`src/rtl/speedo_gate_ctrl.sv`:
```
// ---------------------------------------------------------------------------
// speedo_gate_ctrl
// Measurement sequencer for the speedometer datapath. The raw wheel pulse is
// synchronised, debounced and its filtered rising edges are counted over
// back-to-back gate windows of GATE_CYCLES clocks. Each finished window's count
// is offered to the display path over a valid/ready handshake.
//
// Ports
//   clk          system clock
//   reset        synchronous, active-low reset
//   enable       1 = run gate windows, 0 = abort the current window and idle
//   pulse        raw asynchronous wheel pulse
//   speed        edges counted in the last completed window (saturated)
//   speed_valid  speed/overflow/dropped hold a result not yet accepted
//   speed_ready  downstream accepts the result when speed_valid & speed_ready
//   overflow     result saturated at 2**CNT_W-1
//   dropped      an earlier unaccepted result was overwritten (sticky to accept)
//   gate_active  high on every cycle of a counting window
// ---------------------------------------------------------------------------
module speedo_gate_ctrl #(
   parameter int unsigned GATE_CYCLES = 40_000_000,
   parameter int unsigned DEB_CYCLES  = 4,
   parameter int unsigned CNT_W       = 8
) (
   input  logic             clk,
   input  logic             reset,
   input  logic             enable,
   input  logic             pulse,
   output logic [CNT_W-1:0] speed,
   output logic             speed_valid,
   input  logic             speed_ready,
   output logic             overflow,
   output logic             dropped,
   output logic             gate_active
);

   localparam int unsigned      GW        = (GATE_CYCLES > 1) ? $clog2(GATE_CYCLES) : 1;
   localparam int unsigned      DW        = $clog2(DEB_CYCLES) + 1;
   localparam logic [GW-1:0]    GATE_LAST = GW'(GATE_CYCLES - 1);
   localparam logic [GW-1:0]    GATE_ZERO = {GW{1'b0}};
   localparam logic [GW-1:0]    GATE_ONE  = GW'(1);
   localparam logic [DW-1:0]    DEB_LAST  = DW'(DEB_CYCLES - 1);
   localparam logic [DW-1:0]    DEB_ZERO  = {DW{1'b0}};
   localparam logic [DW-1:0]    DEB_ONE   = DW'(1);
   localparam logic [CNT_W-1:0] CNT_MAX   = {CNT_W{1'b1}};
   localparam logic [CNT_W-1:0] CNT_ZERO  = {CNT_W{1'b0}};
   localparam logic [CNT_W-1:0] CNT_ONE   = CNT_W'(1);

   typedef enum logic [0:0] {
      ST_IDLE = 1'b0,
      ST_GATE = 1'b1
   } state_e;

   // Saturating increment: the edge counter sticks at all-ones, never wraps.
   function automatic logic [CNT_W-1:0] sat_inc(input logic [CNT_W-1:0] v);
      logic [CNT_W-1:0] r;
      if (v == CNT_MAX) begin
         r = CNT_MAX;
      end else begin
         r = v + CNT_ONE;
      end
      return r;
   endfunction

   logic             sync1_q, sync1_d;
   logic             sync2_q, sync2_d;
   logic             filt_q, filt_d;
   logic             filt_prev_q, filt_prev_d;
   logic [DW-1:0]    deb_cnt_q, deb_cnt_d;
   state_e           state_q, state_d;
   logic [GW-1:0]    gate_cnt_q, gate_cnt_d;
   logic [CNT_W-1:0] edge_cnt_q, edge_cnt_d;
   logic [CNT_W-1:0] speed_q, speed_d;
   logic             valid_q, valid_d;
   logic             ovf_q, ovf_d;
   logic             drop_q, drop_d;
   logic             gate_act_q, gate_act_d;

   logic             rise_s;
   logic             publish_s;
   logic             accept_s;
   logic [CNT_W-1:0] edge_inc_s;

   // Input conditioning: two-stage synchroniser and stability filter.
   always_comb begin
      sync1_d     = pulse;
      sync2_d     = sync1_q;
      filt_prev_d = filt_q;
      filt_d      = filt_q;
      deb_cnt_d   = DEB_ZERO;
      if (sync2_q != filt_q) begin
         // Accept the new level only after DEB_CYCLES consecutive disagreements.
         if (deb_cnt_q == DEB_LAST) begin
            filt_d    = sync2_q;
            deb_cnt_d = DEB_ZERO;
         end else begin
            deb_cnt_d = deb_cnt_q + DEB_ONE;
         end
      end else begin
         deb_cnt_d = DEB_ZERO;
      end
   end

   // Count event is a registered 0->1 transition of the filtered level.
   assign rise_s     = filt_q & ~filt_prev_q;
   assign edge_inc_s = rise_s ? sat_inc(edge_cnt_q) : edge_cnt_q;

   // Gate sequencer: next state, window position and edge counter.
   always_comb begin
      state_d    = state_q;
      gate_cnt_d = GATE_ZERO;
      edge_cnt_d = CNT_ZERO;
      publish_s  = 1'b0;
      case (state_q)
         ST_IDLE: begin
            if (enable) begin
               state_d = ST_GATE;
            end else begin
               state_d = ST_IDLE;
            end
         end
         ST_GATE: begin
            if (gate_cnt_q == GATE_LAST) begin
               // Window complete (including an edge on its last cycle); the
               // next cycle already belongs to a fresh window.
               publish_s  = 1'b1;
               gate_cnt_d = GATE_ZERO;
               edge_cnt_d = CNT_ZERO;
            end else begin
               gate_cnt_d = gate_cnt_q + GATE_ONE;
               edge_cnt_d = edge_inc_s;
            end
            if (!enable) begin
               // Abort: any partial count is thrown away.
               state_d    = ST_IDLE;
               gate_cnt_d = GATE_ZERO;
               edge_cnt_d = CNT_ZERO;
            end else begin
               state_d = ST_GATE;
            end
         end
         default: begin
            state_d = ST_IDLE;
         end
      endcase
      gate_act_d = (state_d == ST_GATE);
   end

   // Result register and valid/ready handshake with drop tracking.
   always_comb begin
      accept_s = valid_q & speed_ready;
      speed_d  = speed_q;
      ovf_d    = ovf_q;
      valid_d  = valid_q;
      drop_d   = drop_q;
      if (publish_s) begin
         speed_d = edge_inc_s;
         ovf_d   = (edge_inc_s == CNT_MAX);
         valid_d = 1'b1;
         // A result pending but not taken this cycle is being overwritten.
         if (accept_s) begin
            drop_d = 1'b0;
         end else begin
            drop_d = drop_q | valid_q;
         end
      end else if (accept_s) begin
         valid_d = 1'b0;
         drop_d  = 1'b0;
      end else begin
         valid_d = valid_q;
         drop_d  = drop_q;
      end
   end

   // State and data registers with synchronous active-low reset.
   always_ff @(posedge clk) begin
      if (!reset) begin
         sync1_q     <= 1'b0;
         sync2_q     <= 1'b0;
         filt_q      <= 1'b0;
         filt_prev_q <= 1'b0;
         deb_cnt_q   <= DEB_ZERO;
         state_q     <= ST_IDLE;
         gate_cnt_q  <= GATE_ZERO;
         edge_cnt_q  <= CNT_ZERO;
         speed_q     <= CNT_ZERO;
         valid_q     <= 1'b0;
         ovf_q       <= 1'b0;
         drop_q      <= 1'b0;
         gate_act_q  <= 1'b0;
      end else begin
         sync1_q     <= sync1_d;
         sync2_q     <= sync2_d;
         filt_q      <= filt_d;
         filt_prev_q <= filt_prev_d;
         deb_cnt_q   <= deb_cnt_d;
         state_q     <= state_d;
         gate_cnt_q  <= gate_cnt_d;
         edge_cnt_q  <= edge_cnt_d;
         speed_q     <= speed_d;
         valid_q     <= valid_d;
         ovf_q       <= ovf_d;
         drop_q      <= drop_d;
         gate_act_q  <= gate_act_d;
      end
   end

   assign speed       = speed_q;
   assign speed_valid = valid_q;
   assign overflow    = ovf_q;
   assign dropped     = drop_q;
   assign gate_active = gate_act_q;

endmodule
```
`config.mk`:
```
export PLATFORM = ihp-sg13g2
export DESIGN_NAME = speedo_gate_ctrl
export DESIGN_NICKNAME = d
export VERILOG_FILES = /design/src/rtl/speedo_gate_ctrl.sv
export SDC_FILE = /design/constraint.sdc
export NUM_CORES = 1
export LEC_CHECK = 0
export BUFFER_PORTS_ARGS = -buffer_cell sg13g2_buf_4
export CORE_MARGIN = 25
export CORE_UTILIZATION = 55
export CTS_BUF_LIST = sg13g2_buf_8
export DETAILED_ROUTE_END_ITERATION = 8
export PLACE_DENSITY = 0.87
export SYNTH_ARGS = -nofsm -noshare
export SYNTH_HDL_FRONTEND = slang
export SYNTH_SLANG_ARGS = --single-unit
```
`constraint.sdc`:
```
create_clock -name clk -period 1.6 [get_ports clk]
set_input_delay 0.24 -clock clk [delete_from_list [all_inputs] [get_ports clk]]
set_output_delay 0.24 -clock clk [all_outputs]
set_load 0.01 [all_outputs]
```
==> results.yml <==
outcome:
  status: "finished clean"
layout:
  layout_common_cells: "53 x dfrbpq_1, 53 x tiehi, 36 x nor2_1, 20 x nand2_1, 19 x and2_1"
  multi_input_area_sq_um: 1980
  seq_area_sq_um: 2600
  fin_util_pct: 66.5
  layout-drive-gt1-share_pct: 8.41
  fillCellCount: 416
  syn_to_final_growth_pct: 17.7
  n_antenna_cell: 0
  num-nets-final: 349
sta:
  whs_ps: 222
  finalWorstSetupSlack_ps: 149
  max_freq_ghz: 0.689
  setup_violations: 0
  rsz0062_at_grt: "false"
  fin_crit_sh_pct: 90.7
  finClkSkew_ps: 1.56
  drv_fanout: 0
  fin_crit_ps: 1450
  worstMarginPinSlew_ps: 252
  slew_headroom_pct: 89.9
  slew_viol_final: 0
  setup_tns_ps: 0
  final-hold-violation-count: 0
routing:
  firstDrtPassIters: 4
  first_iter_violations: 162
  wl_metal2_mm: 3.94
  wl_metal4_um: 220
  postRouteAntennaNets: 0
  drc: 0
  vias_per_cell: 5.55
  routed-wl-metal3_mm: 2.85
  routedWlPerCell_um: 20.3
  via_count: 1915
  wirelength_mm: 7.01
global_route:
  grt-ovfl-total: 0
  grt_pass1_wl_mm: 11.6
  grt_max_degree: 9
  antenna_found_initial: 0
  track_usage_pct: 5.13
  grt_pass1_vias: 1954
die:
  initial_core_util_pct: 56.5
  fp-row-count: 24
  io_pins: 17
  die_area_sq_um: 20400
  die_h_um: 143
  taps: 0
  design.core.area_sq_um: 8360
  die_width_um: 143
job:
  maxCapViolCount: 0
pwr:
  p_total_w: 0.00256
  ir_worst_vdd_uv: 2840
  p_per_area_nw_per_um2: 461
  p_leak_nw: 199
setup_path:
  critPathLaunchType: "flip-flop"
  crit_family: "simple AND/OR/NAND/NOR gates"
  cp_cell_sequence: "and4_1 > nand3_1 > nor4_2 > buf_2 > buf_1 > or2_1 > and3_1"
  critical_path_required_ps: 1660
  crit_type: "flip-flop to flip-flop"
  cpPeakStageDelay_ps: 260
  r2r-end: "speed[7]$_SDFFE_PN0P_"
  worstPathArrival_ps: 1510
  cp-end-kind: "flip-flop"
  r2r_cells: 7
  rrSetupSlack_ps: 150
  reg2reg_from: "gate_cnt_q[0]$_SDFF_PP0_"
  slowest_stage: "and4_1"
  cp_max_fo: 8
  cp.buffers_inverters: 2
synthesis:
  synth_flop_cell: "dfrbpq_1"
  yosysUniqueCellTypes: 28
  synth.area.top_cells: "dfrbpq_1 55%, nor2_1 5.5%, xor2_1 5.5%"
  syn_area_sq_um: 4720
  yosys.area.top_type: "dfrbpq_1"
  yosys.area.top_type_share_pct: 55.0
  yosysWarnings: 1
  ys_seq_elements: 53
  synth.avg_cell_area_sq_um: 18.1
  seq_area_frac_synth_pct: 55.0
  syn_inst: 261
clock_tree:
  hold_buffers: 0
  clk_pin_slew_worst_paths_ps: 30
  post_cts_resized: 0
  clkSinkCount: 53
  numCtsBuffers: 9
  clockBufferDepth: 2
  cts_max_level: 3
  post-cts-setup-buffers: 0
  cts_tree: "built"
  clkLatencyLatePin_ps: 170
  root_buffer: "buf_8"
min_path:
  worstHoldStart: "pulse"
  hp-class: "input port to flip-flop"
  hold_depth: 2
  hold_path_end: "sync1_q$_SDFF_PN0_"
place:
  globalplace.congestion: 0.517
  place_hpwl_mm: 5.56
  place_ws_ps: 152
  portBuffers: 16
[synthesized netlist by cell type (2+ instances only)]
master    instances
dfrbpq_1         53
nor2_1           36
nand2_1          20
and2_1           19
xor2_1           18
a21oi_1          12
mux2_1           12
nand4_1          12
nor2b_1          11
nand3_1          10
buf_1             8
and3_1            7
inv_1             7
and4_1            6
o21ai_1           5
xnor2_1           5
nor3_1            3
or2_1             3
buf_8             2
nand2b_1          2
nand3b_1          2
or3_1             2
[power by group]
| part | switching, W | internal, W |
|---|---|---|
| sequential | 0.00000236 | 0.00180 |
| clock | 0.000306 | 0.000419 |
| combinational | 0.0000261 | 0.0000108 |
| total | 0.000334 | 0.00223 |
[final cells by class]
cell class              instances  share of cell area (%)
clock buffers                   9                    3.82
clock inverters                 3                   0.294
inverters                       7                   0.685
multi-input cells             190                    35.6
flip-flops and latches         53                    46.7
tie cells                      53                    6.92
repair buffers                 30                    6.04
[sequential cells by signal (all words and copies together) (netlist names)]
register	cells
filt_prev_d	1
speed	8
overflow	1
sync1_q	1
edge_cnt_q	8
speed_valid	1
sync2_q	1
gate_active	1
dropped	1
gate_cnt_q	26
deb_cnt_q	3
filt_prev_q	1
[how the worst max path moves through the flow]
stage / start / end / slack [ps] / cells past startpoint
6_report: gate_cnt_q[0]$_SDFF_PP0_ / speed[7]$_SDFFE_PN0P_ / 150 / 7
5_1_grt: gate_cnt_q[1]$_SDFF_PP0_ / speed[7]$_SDFFE_PN0P_ / 40 / 7
4_1_cts: gate_cnt_q[0]$_SDFF_PP0_ / speed[7]$_SDFFE_PN0P_ / 140 / 7
3_5_place_dp: gate_cnt_q[0]$_SDFF_PP0_ / speed[7]$_SDFFE_PN0P_ / 150 / 7
3_3_place_gp: gate_cnt_q[0]$_SDFF_PP0_ / speed[7]$_SDFFE_PN0P_ / 240 / 7
2_1_floorplan: gate_cnt_q[1]$_SDFF_PP0_ / speed[6]$_SDFFE_PN0P_ / 240 / 7
[cells by family after synthesis]
logic type                after synthesis  share of synthesized area, %
and+or+nand+nor                       137                          26.7
DFF                                    53                          55.0
xor gates and xnor gates               23                          7.07
AOI/OAI and AO/OA                      18                          3.49
buffers and inverters                  17                          3.03
muxes                                  12                          4.61
other                                   1                         0.154
[per-stage QoR]
step           cells  instance area (sq um)
2_1_floorplan    313                   5100
3_3_place_gp     333                   5330
3_5_place_dp     333                   5330
4_1_cts          345                   5560
5_1_grt          345                   5560
6_report         345                   5560
[layer usage]
layer / share of wire [%] / vias to the layer above / global-route usage [%]
Metal5: 0 / - / 0
Metal4: 3.1 / 0 / 0.0696
Metal3: 41 / 47 / 7.29
Metal2: 56 / 831 / 14.0
Metal1: - / 1037 / -
No activity file was read; power rests on OpenSTA's default activity.
